--- config.mk ---
export PLATFORM = ihp-sg13g2
export DESIGN_NAME = cache_req_ctrl
export DESIGN_NICKNAME = d
export VERILOG_FILES = /design/src/rtl/cache_req_ctrl.sv
export SDC_FILE = /design/constraint.sdc
export NUM_CORES = 1
export LEC_CHECK = 0
export BUFFER_PORTS_ARGS = -buffer_cell sg13g2_buf_2
export CORE_MARGIN = 20
export CORE_UTILIZATION = 43
export CTS_BUF_LIST = sg13g2_buf_8
export DETAILED_ROUTE_END_ITERATION = 10
export GPL_ROUTABILITY_DRIVEN = 0
export PLACE_DENSITY_LB_ADDON = 0.05
export SLEW_MARGIN = 20
export SYNTH_ARGS = -nofsm -noshare
export SYNTH_HDL_FRONTEND = slang
export SYNTH_SLANG_ARGS = --single-unit
--- constraint.sdc ---
create_clock -name clk -period 6.4 [get_ports clk]
set_input_delay 0.64 -clock clk [delete_from_list [all_inputs] [get_ports clk]]
set_output_delay 0.64 -clock clk [all_outputs]
set_load 0.01 [all_outputs]
--- src/rtl/cache_req_ctrl.sv ---
// cache_req_ctrl: request sequencer for one 8-way MESI cache level with per-set tree pseudo-LRU.
// Defining CACHE_STATS_EN adds saturating 32-bit hit_cnt / miss_cnt outputs.
module cache_req_ctrl #(
    parameter int WAYS     = 8,
    parameter int WAYS_REP = 3,
    parameter int TAG      = 12,
    parameter int INDEX    = 4
) (
    input  logic                  clk,
    input  logic                  rstb,
    input  logic                  req_valid,
    output logic                  req_ready,
    input  logic [1:0]            req_cmd,
    input  logic [TAG-1:0]        req_tag,
    input  logic [INDEX-1:0]      req_index,
    output logic                  arr_rd_en,
    output logic [INDEX-1:0]      arr_index,
    input  logic [WAYS*TAG-1:0]   arr_rd_tag,
    input  logic [WAYS*2-1:0]     arr_rd_mesi,
    output logic                  arr_wr_en,
    output logic [WAYS_REP-1:0]   arr_wr_way,
    output logic [TAG-1:0]        arr_wr_tag,
    output logic [1:0]            arr_wr_mesi,
    output logic                  bus_valid,
    output logic [1:0]            bus_op,
    output logic [TAG-1:0]        bus_tag,
    input  logic                  bus_done,
    input  logic                  bus_shared,
    output logic                  rsp_valid,
    output logic                  rsp_hit,
    output logic [WAYS_REP-1:0]   rsp_way
`ifdef CACHE_STATS_EN
    ,
    output logic [31:0]           hit_cnt,
    output logic [31:0]           miss_cnt
`endif
);

    localparam int SETS = 2 ** INDEX;
    localparam logic [1:0] MESI_I = 2'b00, MESI_S = 2'b01, MESI_E = 2'b10, MESI_M = 2'b11;
    localparam logic [1:0] CMD_WRITE = 2'b01, CMD_SNOOP = 2'b10;
    localparam logic [1:0] BUS_FILL = 2'b01, BUS_WB = 2'b10, BUS_UPG = 2'b11;

    typedef enum logic [2:0] {IDLE, LOOKUP, COMPARE, WB, FILL, UPG, UPDATE, RESP} state_t;

    state_t               state_r;
    logic [1:0]           cmd_r;
    logic [TAG-1:0]       tag_r;
    logic [INDEX-1:0]     index_r;
    logic [WAYS_REP-1:0]  way_r;
    logic                 hit_r;
    logic [6:0]           plru_r [SETS];

    logic [TAG-1:0]       way_tag_s  [WAYS];
    logic [1:0]           way_mesi_s [WAYS];
    logic [WAYS-1:0]      hit_vec_s, inv_vec_s;
    logic [WAYS_REP-1:0]  hit_way_s, victim_s, touch_way_s;
    logic [1:0]           hit_mesi_s, victim_mesi_s, fill_mesi_s;
    logic [TAG-1:0]       victim_tag_s;
    logic                 hit_any_s, is_snoop_s, is_write_s, touch_en_s;

    function automatic logic [WAYS_REP-1:0] lowest_way(input logic [WAYS-1:0] v);
        logic [WAYS_REP-1:0] r;
        r = {WAYS_REP{1'b0}};
        for (int w = WAYS - 1; w >= 0; w--) begin
            r = v[w] ? w[WAYS_REP-1:0] : r;
        end
        return r;
    endfunction

    // Tree walk: each node bit points at the half holding the victim.
    function automatic logic [WAYS_REP-1:0] plru_victim(input logic [6:0] b);
        logic       b0, b1;
        logic [2:0] n;
        b0 = b[0];
        b1 = b0 ? b[2] : b[1];
        n  = 3'd3 + {1'b0, b0, b1};
        return {b0, b1, b[n]};
    endfunction

    function automatic logic [6:0] plru_touch(input logic [6:0] b, input logic [WAYS_REP-1:0] w);
        logic [6:0] r;
        r = b;
        r[0] = ~w[2];
        r[w[2] ? 3'd2 : 3'd1] = ~w[1];
        r[3'd3 + {1'b0, w[2:1]}] = ~w[0];
        return r;
    endfunction

    assign req_ready = (state_r == IDLE);

    // Tag compare, victim choice and PLRU touch decode for the set being looked up.
    always_comb begin
        is_snoop_s = (cmd_r == CMD_SNOOP);
        is_write_s = (cmd_r == CMD_WRITE);
        for (int w = 0; w < WAYS; w++) begin
            way_tag_s[w]  = arr_rd_tag[w*TAG +: TAG];
            way_mesi_s[w] = arr_rd_mesi[w*2 +: 2];
            hit_vec_s[w]  = (way_tag_s[w] == tag_r) && (way_mesi_s[w] != MESI_I);
            inv_vec_s[w]  = (way_mesi_s[w] == MESI_I);
        end
        hit_any_s     = |hit_vec_s;
        hit_way_s     = lowest_way(hit_vec_s);
        hit_mesi_s    = way_mesi_s[hit_way_s];
        victim_s      = (|inv_vec_s) ? lowest_way(inv_vec_s) : plru_victim(plru_r[index_r]);
        victim_mesi_s = way_mesi_s[victim_s];
        victim_tag_s  = way_tag_s[victim_s];
        fill_mesi_s   = is_write_s ? MESI_M : (bus_shared ? MESI_S : MESI_E);
        touch_en_s    = ((state_r == COMPARE) && !is_snoop_s && !is_write_s && hit_any_s) ||
                        ((state_r == UPDATE) && !is_snoop_s);
        touch_way_s   = (state_r == COMPARE) ? hit_way_s : way_r;
    end

    // Per-set pseudo-LRU storage.
    always_ff @(posedge clk or negedge rstb) begin
        if (!rstb) begin
            for (int i = 0; i < SETS; i++) plru_r[i] <= 7'd0;
        end else if (touch_en_s) begin
            plru_r[index_r] <= plru_touch(plru_r[index_r], touch_way_s);
        end
    end

    // Request sequencer; every output is set on the transition into the state that owns it.
    always_ff @(posedge clk or negedge rstb) begin
        if (!rstb) begin
            state_r     <= IDLE;
            cmd_r       <= 2'b00;
            tag_r       <= {TAG{1'b0}};
            index_r     <= {INDEX{1'b0}};
            way_r       <= {WAYS_REP{1'b0}};
            hit_r       <= 1'b0;
            arr_rd_en   <= 1'b0;
            arr_index   <= {INDEX{1'b0}};
            arr_wr_en   <= 1'b0;
            arr_wr_way  <= {WAYS_REP{1'b0}};
            arr_wr_tag  <= {TAG{1'b0}};
            arr_wr_mesi <= 2'b00;
            bus_valid   <= 1'b0;
            bus_op      <= 2'b00;
            bus_tag     <= {TAG{1'b0}};
            rsp_valid   <= 1'b0;
            rsp_hit     <= 1'b0;
            rsp_way     <= {WAYS_REP{1'b0}};
        end else begin
            arr_rd_en <= 1'b0;
            arr_wr_en <= 1'b0;
            rsp_valid <= 1'b0;
            rsp_hit   <= 1'b0;
            rsp_way   <= {WAYS_REP{1'b0}};
            case (state_r)
                IDLE: if (req_valid) begin
                    cmd_r     <= req_cmd;
                    tag_r     <= req_tag;
                    index_r   <= req_index;
                    arr_rd_en <= 1'b1;
                    arr_index <= req_index;
                    state_r   <= LOOKUP;
                end
                LOOKUP: state_r <= COMPARE;
                COMPARE: begin
                    way_r <= hit_any_s ? hit_way_s : victim_s;
                    hit_r <= hit_any_s;
                    if (hit_any_s && (is_snoop_s || is_write_s)) begin
                        if (is_snoop_s ? (hit_mesi_s == MESI_M) : (hit_mesi_s == MESI_S)) begin
                            bus_valid <= 1'b1;
                            bus_op    <= is_snoop_s ? BUS_WB : BUS_UPG;
                            bus_tag   <= tag_r;
                            state_r   <= is_snoop_s ? WB : UPG;
                        end else begin
                            arr_wr_en   <= 1'b1;
                            arr_wr_way  <= hit_way_s;
                            arr_wr_tag  <= tag_r;
                            arr_wr_mesi <= is_snoop_s ? MESI_I : MESI_M;
                            state_r     <= UPDATE;
                        end
                    end else if (hit_any_s || is_snoop_s) begin
                        rsp_valid <= 1'b1;
                        rsp_hit   <= hit_any_s;
                        rsp_way   <= hit_any_s ? hit_way_s : {WAYS_REP{1'b0}};
                        state_r   <= RESP;
                    end else begin
                        bus_valid <= 1'b1;
                        bus_op    <= (victim_mesi_s == MESI_M) ? BUS_WB : BUS_FILL;
                        bus_tag   <= (victim_mesi_s == MESI_M) ? victim_tag_s : tag_r;
                        state_r   <= (victim_mesi_s == MESI_M) ? WB : FILL;
                    end
                end
                WB: if (bus_done) begin
                    bus_valid <= 1'b0;
                    bus_op    <= 2'b00;
                    bus_tag   <= {TAG{1'b0}};
                    if (is_snoop_s) begin
                        arr_wr_en   <= 1'b1;
                        arr_wr_way  <= way_r;
                        arr_wr_tag  <= tag_r;
                        arr_wr_mesi <= MESI_I;
                        state_r     <= UPDATE;
                    end else begin
                        state_r <= FILL;
                    end
                end
                // Coming from WB the fill is raised one cycle late so bus_valid dips after bus_done.
                FILL: if (!bus_valid) begin
                    bus_valid <= 1'b1;
                    bus_op    <= BUS_FILL;
                    bus_tag   <= tag_r;
                end else if (bus_done) begin
                    bus_valid   <= 1'b0;
                    bus_op      <= 2'b00;
                    bus_tag     <= {TAG{1'b0}};
                    arr_wr_en   <= 1'b1;
                    arr_wr_way  <= way_r;
                    arr_wr_tag  <= tag_r;
                    arr_wr_mesi <= fill_mesi_s;
                    state_r     <= UPDATE;
                end
                UPG: if (bus_done) begin
                    bus_valid   <= 1'b0;
                    bus_op      <= 2'b00;
                    bus_tag     <= {TAG{1'b0}};
                    arr_wr_en   <= 1'b1;
                    arr_wr_way  <= way_r;
                    arr_wr_tag  <= tag_r;
                    arr_wr_mesi <= MESI_M;
                    state_r     <= UPDATE;
                end
                UPDATE: begin
                    rsp_valid <= 1'b1;
                    rsp_hit   <= hit_r;
                    rsp_way   <= way_r;
                    state_r   <= RESP;
                end
                RESP:    state_r <= IDLE;
                default: state_r <= IDLE;
            endcase
        end
    end

`ifdef CACHE_STATS_EN
    // Saturating hit/miss counters, one update per non-snoop response.
    always_ff @(posedge clk or negedge rstb) begin
        if (!rstb) begin
            hit_cnt  <= 32'd0;
            miss_cnt <= 32'd0;
        end else if ((state_r == RESP) && !is_snoop_s) begin
            if (rsp_hit) begin
                if (hit_cnt != 32'hFFFF_FFFF) hit_cnt <= hit_cnt + 32'd1;
            end else begin
                if (miss_cnt != 32'hFFFF_FFFF) miss_cnt <= miss_cnt + 32'd1;
            end
        end
    end
`endif

endmodule

### After elaboration in Yosys (flattened, before gate mapping)

Index checks and enable logic that the tools add are counted.

| storage, ports and cells | value |
|---|---|
| register bits after elaboration | 176 |
| input bits | 135 |
| output and inout bits | 44 |
| logic and storage cells | 252 |

| operators by class | value |
|---|---|
| add/sub/neg operators | 2 |
| order comparisons | 9 |
| equal/unequal tests | 31 |
| multiplexer cells | 122 |
| bitwise logic cells | 6 |
| reduce and logical (&&, ||, !) cells | 49 |

Operators with widths:

| kind | count |
|---|---|
| $mux W12 | 14 |
| $bwmux W112 | 1 |
| $mux W3 | 37 |
| $eq A12 B12 Y1 | 8 |
| $pmux W12 S4 | 1 |
| $mux W2 | 22 |
| $bmux W12 S3 | 1 |
| $pmux W12 S3 | 1 |
| $bmux W7 S4 | 1 |
| $demux W7 S4 | 1 |
| $mux W1 | 24 |
| $pmux W3 S8 | 1 |
| $mux W7 | 3 |
| $logic_and A1 B1 Y1 | 16 |
| $logic_not A2 Y1 | 8 |
| $reduce_bool A2 Y1 | 8 |
| $reduce_or A8 Y1 | 2 |
| $bwmux W7 | 2 |
| $ne A2 B2 Y1 const B | 7 |
| $bmux W2 S3 | 2 |
| $eq A3 B3 Y1 const B | 4 |
| $pmux W3 S4 | 1 |
| $ge A4 B4 Y1 const B | 2 |
| $lt A3 B4 Y1 const B | 2 |
| 35 further kinds | 50 |

### Depth between registers and ports, before layout

Gate-level depths: netlist (run 1).

| depth | value |
|---|---|
| depth after elaboration | 19 |
| depth in mapped cells | 17 |
| mapped depth without buffers | 11 |

### Least setup slack after synthesis (run 1)

Ideal clock, no wire load.

| timing | value |
|---|---|
| path kind | input to register |
| from | input arr_rd_tag[48] |
| to | register arr_wr_mesi[0] |
| setup time | 0.122 ns |
| data arrival time | 2.325 ns |
| required time | 6.278 ns |
| path slack | 3.953 ns |
| cell stages on the path | 14 |
| buffers on the path | 3 |
| cell sequence | xnor2_1 nand4_1 or4_1 buf_1 nand4_1 o21ai_1 a221oi_1 mux2_2 a21oi_1 a21o_1 a22oi_1 buf_8 buf_8 mux2_1 |

| on the way | value |
|---|---|
| word-level cells in the longest chain between the ends | 15 |
| elaborated cells on any way between the ends | 19 |
| those cells by class | eq/ne (5); mux (9); bitwise (1); reduce/logical (4) |

Ends and longest elaborated chain:

| what | RTL line | text |
|---|---|---|
| start: declaration | 18 | `input logic [WAYS*TAG-1:0] arr_rd_tag,` |
| $eq A12 B12 Y1 * | 99 | `hit_vec_s[w] = (way_tag_s[w] == tag_r) && (way_mesi_s[w] != MESI_I);` |
| $logic_and A1 B1 Y1 * | 99 |  |
| $mux W3 (5 in a row) | 66 | `r = v[w] ? w[WAYS_REP-1:0] : r;` |
| $not A3 Y4 (implied by the code) | 104 | `hit_mesi_s = way_mesi_s[hit_way_s];` |
| $bmux W2 S3 | 104 |  |
| $mux W2 (implied by the code) (2 in a row) | 104 |  |
| $eq A2 B1 Y1 or $eq A2 B2 Y1 (tied branches) | 164 | `if (is_snoop_s ? (hit_mesi_s == MESI_M) : (hit_mesi_s == MESI_S)) begin` |
| $mux W1 | 164 |  |
| $ne A2 B2 Y1 (no line) | -- |  |
| $reduce_and A8 Y1 (no line) * | -- |  |
| end signal: assignment | 173 | `arr_wr_mesi <= is_snoop_s ? MESI_I : MESI_M;` |
| end signal: assignment | 214 | `arr_wr_mesi <= fill_mesi_s;` |
| end: declaration | 23 | `output logic [1:0] arr_wr_mesi,` |

Every way passes the cells marked *; elsewhere a longest branch is shown, timed or not. The select of a mux whose other input is x is not followed.
A chain may end at the register's enable or synchronous reset.

### Worst setup path in the final report (run 1)

| timing | value |
|---|---|
| from | register index_r[0] |
| to | register bus_tag[2] |

| on the way | value |
|---|---|
| word-level cells in the longest chain between the ends | 18 |
| elaborated cells on any way between the ends | 21 |
| those cells by class | add/sub (1); eq/ne (1); mux (17); bitwise (2) |

Ends and longest elaborated chain:

| what | RTL line | text |
|---|---|---|
| start: declaration | 49 | `logic [INDEX-1:0] index_r;` |
| start signal: assignment | 129 | `index_r <= {INDEX{1'b0}};` |
| start signal: assignment | 154 | `index_r <= req_index;` |
| $not A4 Y5 (implied by the code) * | 105 | `victim_s = (\|inv_vec_s) ? lowest_way(inv_vec_s) : plru_victim(plru_r[index_r]);` |
| $bmux W7 S4 * | 105 |  |
| $mux W7 (implied by the code) * (2 in a row) | 105 |  |
| $mux W1 | 76 | `b1 = b0 ? b[2] : b[1];` |
| $add A2 B2 Y3 | 77 | `n = 3'd3 + {1'b0, b0, b1};` |
| $bmux W1 S3 | 78 | `return {b0, b1, b[n]};` |
| $mux W1 (implied by the code) | 78 |  |
| $mux W3 * | 105 |  |
| $not A3 Y4 (implied by the code) * | 106, 107 |  |
| $bmux W2 S3 | 106 | `victim_mesi_s = way_mesi_s[victim_s];` |
| $mux W2 (implied by the code) (2 in a row) | 106 |  |
| $eq A2 B2 Y1 | 184 | `bus_tag <= (victim_mesi_s == MESI_M) ? victim_tag_s : tag_r;` |
| $mux W12 * | 184 |  |
| $mux W12 * | 176 | `end else if (hit_any_s \|\| is_snoop_s) begin` |
| $mux W12 * | 163 | `if (hit_any_s && (is_snoop_s \|\| is_write_s)) begin` |
| $pmux W12 S3 * | 150 | `case (state_r)` |
| end signal: assignment | 167 | `bus_tag <= tag_r;` |
| end signal: assignment | 184 |  |
| end signal: assignment | 191 | `bus_tag <= {TAG{1'b0}};` |
| end: declaration | 26 | `output logic [TAG-1:0] bus_tag,` |

Marked as above.

==> results.sh, run 1 <==
export IMPL_outcome="complete, but fails checks"
export IMPL_violations="fanout limit"
export IMPL_start_util_pct=44.0
export IMPL_cts_sinks=176
export IMPL_setup_total_negative_slack_ns=0
export IMPL_static_leakage_power_nw=1590
export IMPL_gates_resized_cts_repair=0
export IMPL_routed_via_density=6.88
export IMPL_setup_violations_final=0
export IMPL_worstSkewPairLatency_ns=0.31
export IMPL_path_clk_slew_ns=0.03
export IMPL_worst_setup_path_type="flop to flop"
export IMPL_layout_drive_gt1_share_pct=20.1
export IMPL_post_synthesis_sequential_area_ratio_pct=42.9
export IMPL_design_core_area_sq_mm=0.0457
export IMPL_antenna_diodes=0
export IMPL_switchingPower_mw=1.45
export IMPL_syn_instance_count=977
export IMPL_numPortBuffers=178
export IMPL_die_width_microns=256
export IMPL_die_height_microns=256
export IMPL_areaGrowthSynthToFinish_pct=11.7
export IMPL_power_ir_vdd_worst_mv=3.95
export IMPL_critical_path_cell_list="buf_1, buf_1, buf_1, mux4_1, a22oi_1, nand2_1, mux2_1, mux2_1, and2_1, or2_1, buf_1, buf_1, mux4_1, mux2_1, a22oi_1, o21ai_1"
export IMPL_io_pins=179
export IMPL_dieArea_sq_mm=0.0657
export IMPL_h_tree_depth=5
export IMPL_ys_seq_elements=176
export IMPL_clock_tree_from_tritoncts="built"
export IMPL_design_final_nets=1342
export IMPL_final_hold_viol_count=0
export IMPL_cts_root_buf="buf_8"
export IMPL_power_density_cell_area_mw_per_mm2=223
export IMPL_grt_setup_unrepaired="false"
export IMPL_dpl_hpwl_microns=38800
export IMPL_synthesis_yosys_warnings=1
export IMPL_grt_pass1_vias=9043
export IMPL_routed_wire_length_per_instance_microns=39.5
export IMPL_power_frac_seq_pct=45.4
export IMPL_grt_pass1_wl_microns=70600
export IMPL_syn_nets=1112
export IMPL_drt_wl_total_microns=48200
export IMPL_hold_path_cell_count=2
export IMPL_placementRows=56
export IMPL_tightestPinTransition_ns=0.764
export IMPL_final_max_slew_viol_count=0
export IMPL_top_cell_by_count_worst_path="buf_1"
export IMPL_worst_clk_skew_ns=0.0143
export IMPL_track_usage_pct=9.66
export IMPL_clock_tree_buffer_depth=3
export IMPL_timing_hold_worst_endpoint="bus_op[1]$_DFFE_PN0P_"
export IMPL_cp_data_arrival_time_ns=3.84
export IMPL_cts_made_buffers=49
export IMPL_routed_via_count=8400
export IMPL_power_switching_fraction_pct=28.9
export IMPL_cell_area_after_synthesis_sq_mm=0.0201
export IMPL_layout_worst_path_cycle_share_pct=57.2
export IMPL_maxCapViolCount=0
export IMPL_pins_over_their_fanout_limit=1
export IMPL_finalCriticalPeriod_ns=3.66
export IMPL_top_library_cells_by_usage_in_the_layout_fill_and_taps_aside="mux2_1, buf_2, dfrbpq_1"
export IMPL_timing_critical_path_required_ns=6.58
export IMPL_hp_start="bus_op[1]$_DFFE_PN0P_"
export IMPL_critical_path_peak_fanout=8
export IMPL_holdBufCountCts=0
export IMPL_post_synth_num_cell_types=36
export IMPL_final_cells=1221
export IMPL_grt_max_degree=17
export IMPL_critical_path_max_stage_delay_ns=0.38
export IMPL_slowest_stage="buf_1"
export IMPL_postSynthAreaPerCell_sq_um=20.6
export IMPL_critical_path_endpoint_type="flop"
export IMPL_most_common_library_cell_in_the_layout_ignoring_fill_and_taps="mux2_1"
export IMPL_fin_hold_ws_ns=0.287
export IMPL_placed_cells=1156
export IMPL_total_power_mw=5.01
export IMPL_max_slew_margin_pct=69.5
export IMPL_drt_pass1_iter_count=4
export IMPL_holdCritPathClass="flop to flop"
export IMPL_drc=0
export IMPL_worst_r2r_cell_count=16
export IMPL_ant_nets=0
export IMPL_timing_critical_path_from_type="flop"
export IMPL_clockPowerShare_pct=18.4
export IMPL_combinational_group_share_of_total_power_pct=36.2
export IMPL_grt_antenna_before_repair=0
export IMPL_p_int_mw=3.56
export IMPL_tapcell_inserted=0
export IMPL_r2r_end="bus_tag[2]$_DFFE_PN0P_"
export IMPL_maximum_achievable_frequency_mhz=273
export IMPL_cts_setup_buffers=0
export IMPL_reg2reg_from="index_r[0]$_DFFE_PN0P_"
export IMPL_rrSetupSlack_ns=2.74
export IMPL_drt_iter0_markers=414
export IMPL_global_route_overflow_total=0
==> cell type report <==
cell class | count | area, sq um
Fill cell | 2605 | 23300
Clock buffer | 49 | 1160
Sequential cell | 176 | 8620
Timing Repair Buffer | 269 | 2280
Clock inverter | 16 | 87.1
Inverter | 22 | 120
Multi-Input combinational cell | 689 | 10200
==> worst max-delay path, delay by kind of cell, from the launching register on <==
| kind | cells | cell delay (ns) |
|---|---|---|
| compound gates | 3 | 0.25 |
| buf+inv | 5 | 1.54 |
| flops | 1 | 0.23 |
| mux | 5 | 1.00 |
| simple gates | 3 | 0.50 |
==> power by group through the flow <==
| stage | sequential [mW] | clock, mW | combinational [mW] |
|---|---|---|---|
| 2_1_floorplan | 2.23 | 0 | 1.49 |
| 3_3_place_gp | 2.30 | 0 | 1.81 |
| 3_5_place_dp | 2.29 | 0 | 1.82 |
| 4_1_cts | 2.28 | 0.929 | 1.82 |
| 5_1_grt | 2.32 | 0.983 | 1.97 |
| 6_report | 2.27 | 0.920 | 1.81 |
==> synthesized netlist by cell type, drive strengths merged <==
cell type	number	area, sq um
mux4	51	1940
nor2b	12	109
or4	3	43.5
inv	22	120
nand4	12	131
xor2	74	1070
nor3	17	154
nand2b	11	99.8
nand3	23	209
mux2	185	3360
xnor2	23	334
nor4	18	305
buf	90	1170
and3	1	12.7
nand2	40	294
or3	3	38.1
a22oi	36	391
a21oi	27	250
o21ai	39	354
and2	15	136
nor2	57	428
a221oi	12	174
or2	10	90.7
a21o	11	140
and4	6	87.1
nand3b	3	38.1
dfrbpq	176	8620
==> cell families (layout without fill, tap and decap cells) <==
logic type	after synthesis	after routing	synth area share, %
mux	236	236	26.4
simple gates	231	231	10.8
flops	176	176	42.9
compound gates	125	125	6.51
xor+xnor	97	97	7.00
buf+inv	112	356	6.42
==> sequential cells by signal (all words and copies together) (netlist names), 2 cells and up <==
register / flops
plru_r: 112
arr_wr_tag: 12
bus_tag: 12
tag_r: 12
index_r: 4
arr_wr_way: 3
rsp_way: 3
state_r: 3
way_r: 3
arr_wr_mesi: 2
bus_op: 2
cmd_r: 2
==> worst max path at each step <==
| stage | endpoint | startpoint | cells past startpoint |
|---|---|---|---|
| finish | bus_tag[2]$_DFFE_PN0P_ | index_r[0]$_DFFE_PN0P_ | 16 |
| global route | bus_tag[5]$_DFFE_PN0P_ | index_r[0]$_DFFE_PN0P_ | 16 |
| CTS | bus_tag[5]$_DFFE_PN0P_ | index_r[0]$_DFFE_PN0P_ | 16 |
| detailed placement | bus_tag[5]$_DFFE_PN0P_ | index_r[0]$_DFFE_PN0P_ | 16 |
| global placement | bus_tag[5]$_DFFE_PN0P_ | index_r[0]$_DFFE_PN0P_ | 16 |
| floorplan | arr_wr_mesi[0]$_DFFE_PN0P_ | arr_rd_tag[48] | 14 |
==> layer usage <==
layer	global-route usage [%]	share of wire, %	vias to the layer above	routed length, microns
Metal1	-	-	4198	-
Metal2	23.6	52	4072	24800
Metal3	15.9	46	128	22200
Metal4	0	2.4	2	1170
Metal5	0	0.019	-	9
==> through the flow <==
step	instance area (sq um)	setup slack [ns]	utilization [%]
after CTS	22500	2.69	49.1
after global routing	22500	2.46	49.1
after detailed placement	21200	2.71	46.4
final	22500	2.74	49.1
after floorplan	20100	3.95	-
after global placement	21200	2.80	46.4
No activity file was read; power rests on OpenSTA's default activity.
==> inputs of run 2 (changes only) <==
==> constraint.sdc (replaced) <==
create_clock -name clk -period 3.4 [get_ports clk]
set_input_delay 0.34 -clock clk [delete_from_list [all_inputs] [get_ports clk]]
set_output_delay 0.34 -clock clk [all_outputs]
set_load 0.01 [all_outputs]
==> run 2 against run 1 <==
Net effect:
- cell count grew 1.6%
- core utilization grew 0.52 points
- combinational power grew 90%
- die area is the same
- first-iteration DRC count shrank 8.9%
- highest routed layer is now Metal4
- global-route usage grew 0.17 points
- worst setup slack lost 2.4 ns
- critical endpoint is now arr_wr_tag[3]$_DFFE_PN0P_
- clock power grew 87%
- the run still ends with fanout limit unresolved
==> results.sh, run 2 (synthesized netlist as in run 1, its figures left out) <==
export IMPL_outcome="complete, but fails checks"
export IMPL_violations="fanout limit"
export IMPL_critical_path_endpoint_type="flop"
export IMPL_cp_data_arrival_time_ns=3.20
export IMPL_worstSkewPairLatency_ns=0.31
export IMPL_combinational_group_share_of_total_power_pct=36.2
export IMPL_start_util_pct=44.0
export IMPL_clock_tree_buffer_depth=3
export IMPL_tapcell_inserted=0
export IMPL_timing_critical_path_from_type="flop"
export IMPL_die_width_microns=256
export IMPL_cts_made_buffers=49
export IMPL_die_height_microns=256
export IMPL_routed_via_density=6.80
export IMPL_placementRows=56
export IMPL_cp_endpoint="arr_wr_tag[3]$_DFFE_PN0P_"
export IMPL_switchingPower_mw=2.71
export IMPL_worst_r2r_cell_count=13
export IMPL_final_max_slew_viol_count=0
export IMPL_setup_violations_final=0
export IMPL_holdCritPathClass="input pin to flop"
export IMPL_drt_iter0_markers=377
export IMPL_worst_clk_skew_ns=0.0160
export IMPL_drc=0
export IMPL_r2r_end="arr_wr_tag[3]$_DFFE_PN0P_"
export IMPL_grt_antenna_before_repair=0
export IMPL_holdBufCountCts=0
export IMPL_routed_wl_metal3_microns=22000
export IMPL_metal2Wirelength_microns=25500
export IMPL_power_frac_seq_pct=45.5
export IMPL_drt_wl_total_microns=48900
export IMPL_antenna_diodes=0
export IMPL_clock_tree_from_tritoncts="built"
export IMPL_cts_setup_buffers=0
export IMPL_track_usage_pct=9.83
export IMPL_hold_path_cell_count=2
export IMPL_rrSetupSlack_ns=0.39
export IMPL_path_clk_slew_ns=0.03
export IMPL_ant_nets=0
export IMPL_critical_path_peak_fanout=8
export IMPL_routed_wire_length_per_instance_microns=39.4
export IMPL_gates_resized_cts_repair=0
export IMPL_design_core_area_sq_mm=0.0457
export IMPL_routed_via_count=8445
export IMPL_global_route_overflow_total=0
export IMPL_reg2reg_from="tag_r[1]$_DFFE_PN0P_"
export IMPL_setup_total_negative_slack_ns=0
export IMPL_layout_drive_gt1_share_pct=21.1
export IMPL_design_final_nets=1362
export IMPL_power_switching_fraction_pct=28.7
export IMPL_maximum_achievable_frequency_mhz=332
export IMPL_grt_pass1_wl_microns=71800
export IMPL_dieArea_sq_mm=0.0657
export IMPL_power_density_cell_area_mw_per_mm2=417
export IMPL_fin_hold_ws_ns=0.221
export IMPL_dr_wl_metal4_microns=1320
export IMPL_dpl_hpwl_microns=39400
export IMPL_largest_register="plru_r"
export IMPL_worst_setup_path_type="flop to flop"
export IMPL_top_library_cells_by_usage_in_the_layout_fill_and_taps_aside="buf_2, mux2_1, dfrbpq_1"
export IMPL_pins_over_their_fanout_limit=1
export IMPL_grt_max_degree=17
export IMPL_cts_sinks=176
export IMPL_clockPowerShare_pct=18.2
export IMPL_cts_root_buf="buf_8"
export IMPL_drt_pass1_iter_count=5
export IMPL_layout_worst_path_cycle_share_pct=88.6
export IMPL_static_leakage_power_nw=1580
export IMPL_p_int_mw=6.74
export IMPL_most_common_library_cell_in_the_layout_ignoring_fill_and_taps="buf_2"
export IMPL_io_pins=179
export IMPL_power_ir_vdd_worst_mv=5.08
export IMPL_maxCapViolCount=0
export IMPL_flip_flop_count_of_the_largest_register_all_copies_and_words_added=112
export IMPL_final_hold_viol_count=0
export IMPL_grt_setup_unrepaired="false"
export IMPL_h_tree_depth=5
export IMPL_critical_path_startpoint="tag_r[1]$_DFFE_PN0P_"
export IMPL_n_fill_cell=2585
export IMPL_max_slew_margin_pct=80.1
export IMPL_numPortBuffers=178
export IMPL_grt_pass1_vias=9146
export IMPL_finalCriticalPeriod_ns=3.01
export IMPL_tightestPinTransition_ns=0.500
export IMPL_areaGrowthSynthToFinish_pct=12.9
export IMPL_timing_critical_path_required_ns=3.58
-- run 2: worst min-delay path by stage --
| stage | start | to | slack, ns |
|---|---|---|---|
| 5_1_grt | req_cmd[1] | cmd_r[1]$_DFFE_PN0P_ | 0.15 |
| 6_report | req_cmd[0] | cmd_r[0]$_DFFE_PN0P_ | 0.22 |
| 2_1_floorplan | hit_r$_DFFE_PN0P_ | hit_r$_DFFE_PN0P_ | 0.27 |
| 3_3_place_gp | bus_op[1]$_DFFE_PN0P_ | bus_op[1]$_DFFE_PN0P_ | 0.28 |
| 4_1_cts | req_index[2] | index_r[2]$_DFFE_PN0P_ | 0.20 |
| 3_5_place_dp | bus_tag[7]$_DFFE_PN0P_ | bus_tag[7]$_DFFE_PN0P_ | 0.28 |
-- run 2: critical path, stage by stage, from the launching register on --
cell and delay [ns]:
dfrbpq_1 0.23, buf_1 0.30, xor2_1 0.15, nor4_2 0.23, nand4_1 0.24, a221oi_1 0.40, a221oi_1 0.16, o21ai_1 0.16
mux2_2 0.16, a21oi_1 0.09, a21o_1 0.12, a22oi_1 0.23, buf_4 0.23, mux2_1 0.18
-- run 2: power groups by stage --
stage / Combinational (mW) / Clock, mW / Sequential [mW]
2_1_floorplan: 2.81 / 0 / 4.20
3_3_place_gp: 3.44 / 0 / 4.34
3_5_place_dp: 3.42 / 0 / 4.34
4_1_cts: 3.45 / 1.75 / 4.32
5_1_grt: 3.73 / 1.85 / 4.39
6_report: 3.43 / 1.72 / 4.31
-- run 2: area by class of cell --
class	instances	area [sq um]	share of cell area, %
flip-flops and latches	176	8620	38.0
repair buffers	289	2510	11.1
inverters	22	120	0.528
clock inverters	16	87.1	0.384
clock buffers	49	1160	5.09
multi-input cells	689	10200	44.9
-- run 2: through the flow --
step	std cells	total power, mW	area, sq um	utilization [%]	worst slack (ns)
3_5_place_dp	1176	7.77	21500	46.9	0.389
3_3_place_gp	1176	7.78	21500	46.9	0.393
4_1_cts	1241	9.52	22700	49.6	0.374
6_report	1241	9.46	22700	49.6	0.387
5_1_grt	1241	9.96	22700	49.6	0.0900
2_1_floorplan	977	7.01	20100	-	1.21
-- run 2: per-layer routing --
metal   track usage, %  part of all wire [%]  vias up
Metal1               -                     -     4240
Metal2            24.1                    52     4043
Metal3            15.8                    45      162
Metal4           0.299                   2.7        0
Metal5               0                     0        -
==> inputs of run 3 (changes only) <==
--- a/config.mk
+++ b/config.mk
@@ -11,7 +11,7 @@
 export CTS_BUF_LIST = sg13g2_buf_8
 export DETAILED_ROUTE_END_ITERATION = 10
 export GPL_ROUTABILITY_DRIVEN = 0
-export PLACE_DENSITY_LB_ADDON = 0.05
+export PLACE_DENSITY = 0.74
 export SLEW_MARGIN = 20
 export SYNTH_ARGS = -nofsm -noshare
 export SYNTH_HDL_FRONTEND = slang
==> run 3 against run 2 <==
Net effect:
- the run still ends with fanout limit unresolved
- critical endpoint is now arr_wr_tag[11]$_DFFE_PN0P_
- sequential share of layout area rose by 0.16 points
- via count grew 1.6%
- critical path depth is the same
- non-clock buffer count fell by 11
- global-route usage is 0.87 points lower
- total power shrank 0.27%
- highest routed layer is now Metal5
- register-to-register slack worse by 0.06 ns
- fmax decreased by 1.9%
==> results.sh, run 3 (synthesized netlist as in run 1, its figures left out) <==
export IMPL_grt_antenna_before_repair=0
export IMPL_gates_resized_cts_repair=0
export IMPL_max_slew_margin_pct=76.4
export IMPL_final_cells=1230
export IMPL_placementRows=56
export IMPL_ant_nets=0
export IMPL_antenna_diodes=0
export IMPL_critical_path_endpoint_type="flop"
export IMPL_areaGrowthSynthToFinish_pct=12.4
export IMPL_metal4_usage_pct=0.266
export IMPL_cts_setup_buffers=0
export IMPL_holdBufCountCts=0
export IMPL_io_pins=179
export IMPL_final_max_slew_viol_count=0
export IMPL_tightestPinTransition_ns=0.592
export IMPL_flip_flop_count_of_the_largest_register_all_copies_and_words_added=112
export IMPL_dieArea_sq_mm=0.0657
export IMPL_power_density_cell_area_mw_per_mm2=417
export IMPL_globalRoute_busiestLayer="Metal2"
export IMPL_worst_setup_path_type="flop to flop"
export IMPL_final_hold_viol_count=0
export IMPL_finalCriticalPeriod_ns=3.07
export IMPL_routed_via_count=8580
export IMPL_drt_wl_total_microns=45500
export IMPL_top_library_cells_by_usage_in_the_layout_fill_and_taps_aside="buf_2, mux2_1, dfrbpq_1"
export IMPL_tapcell_inserted=0
export IMPL_maximum_achievable_frequency_mhz=326
export IMPL_setup_violations_final=0
export IMPL_clock_tree_buffer_depth=3
export IMPL_power_ir_vdd_worst_mv=3.45
export IMPL_dpl_hpwl_microns=36500
export IMPL_clockPowerShare_pct=18.1
export IMPL_routed_via_density=6.98
export IMPL_routed_wire_length_per_instance_microns=37.0
export IMPL_outcome="complete, but fails checks"
export IMPL_grt_max_degree=17
export IMPL_numPortBuffers=178
export IMPL_grt_use_metal3_pct=14.8
export IMPL_drt_iter0_markers=450
export IMPL_timing_critical_path_from_type="flop"
export IMPL_cts_sinks=176
export IMPL_drc=0
export IMPL_design_core_area_sq_mm=0.0457
export IMPL_die_width_microns=256
export IMPL_die_height_microns=256
export IMPL_most_common_library_cell_in_the_layout_ignoring_fill_and_taps="buf_2"
export IMPL_worst_clk_skew_ns=0.0130
export IMPL_violations="fanout limit"
export IMPL_p_int_mw=6.73
export IMPL_cp_data_arrival_time_ns=3.25
export IMPL_drt_pass1_iter_count=5
export IMPL_start_util_pct=44.0
export IMPL_design_final_nets=1351
export IMPL_switchingPower_mw=2.70
export IMPL_placed_cells=1165
export IMPL_combinational_group_share_of_total_power_pct=36.2
export IMPL_setup_total_negative_slack_ns=0
export IMPL_layout_worst_path_cycle_share_pct=90.3
export IMPL_global_route_overflow_total=0
export IMPL_maxCapViolCount=0
export IMPL_clock_tree_from_tritoncts="built"
export IMPL_cts_root_buf="buf_8"
export IMPL_gr_usage_metal2_pct=21.5
export IMPL_track_usage_pct=8.95
export IMPL_largest_register="plru_r"
export IMPL_h_tree_depth=5
export IMPL_grt_setup_unrepaired="false"
export IMPL_holdCritPathClass="input pin to flop"
export IMPL_power_frac_seq_pct=45.7
export IMPL_power_switching_fraction_pct=28.7
export IMPL_critical_path_peak_fanout=8
export IMPL_grt_pass1_vias=8916
export IMPL_grt_pass1_wl_microns=67000
export IMPL_static_leakage_power_nw=1600
export IMPL_pins_over_their_fanout_limit=1
export IMPL_layout_drive_gt1_share_pct=21.0
export IMPL_worstSkewPairLatency_ns=0.31
export IMPL_timing_critical_path_required_ns=3.58
export IMPL_cts_made_buffers=49
export IMPL_path_clk_slew_ns=0.03
run 3: area by class of cell:
cell class	instances	area [sq um]
Clock buffer	49	1160
Clock inverter	16	87.1
Fill cell	2507	23100
Inverter	22	120
Multi-Input combinational cell	689	10200
Sequential cell	176	8620
Timing Repair Buffer	278	2420
run 3: layer usage:
| layer | part of all wire, % | routed length (microns) |
|---|---|---|
| Metal2 | 50 | 22900 |
| Metal3 | 46 | 20900 |
| Metal4 | 3.6 | 1630 |
| Metal5 | 0.18 | 80 |
run 3: path summary, 6_finish.rpt:
check                                      startpoint                          to  slack (ns)  cells past startpoint
worst max-delay path             tag_r[1]$_DFFE_PN0P_  arr_wr_tag[11]$_DFFE_PN0P_        0.33                     13
worst min-delay path                     req_index[2]      index_r[2]$_DFFE_PN0P_        0.23                      2
worst max register to register   tag_r[1]$_DFFE_PN0P_  arr_wr_tag[11]$_DFFE_PN0P_        0.33                     13
worst min register to register  bus_op[0]$_DFFE_PN0P_       bus_op[0]$_DFFE_PN0P_        0.29                      2
max in group asynchronous                        rstb        cmd_r[0]$_DFFE_PN0P_        2.08                      5
min in group asynchronous                        rstb      index_r[2]$_DFFE_PN0P_        0.29                      1
run 3: per-stage QoR:
| step | instance area, sq um | util [%] | hold WS (ns) | power, mW | setup slack [ns] |
|---|---|---|---|---|---|
| 2_1_floorplan | 20100 | - | 0.269 | 7.01 | 1.21 |
| 3_3_place_gp | 21400 | 46.7 | 0.276 | 7.63 | 0.510 |
| 3_5_place_dp | 21400 | 46.7 | 0.283 | 7.70 | 0.418 |
| 4_1_cts | 22600 | 49.4 | 0.204 | 9.42 | 0.403 |
| 5_1_grt | 22600 | 49.4 | 0.167 | 9.84 | 0.108 |
| 6_report | 22600 | 49.4 | 0.226 | 9.43 | 0.329 |
run 3: power by group through the flow:
stage	sequential, mW	combinational, mW	clock (mW)
3_3_place_gp	4.31	3.31	0
5_1_grt	4.38	3.66	1.80
6_report	4.31	3.41	1.71
3_5_place_dp	4.33	3.36	0
2_1_floorplan	4.20	2.81	0
4_1_cts	4.31	3.39	1.72
run 3: critical path: stages, from the launching register on:
cell      delay [ns]
dfrbpq_1        0.24
buf_1           0.23
xor2_1          0.13
nor4_2          0.19
nand4_1         0.23
a221oi_1        0.35
a221oi_1        0.15
o21ai_1         0.16
mux2_2          0.17
a21oi_1         0.09
a21o_1          0.13
a22oi_1         0.46
buf_2           0.23
mux2_1          0.16
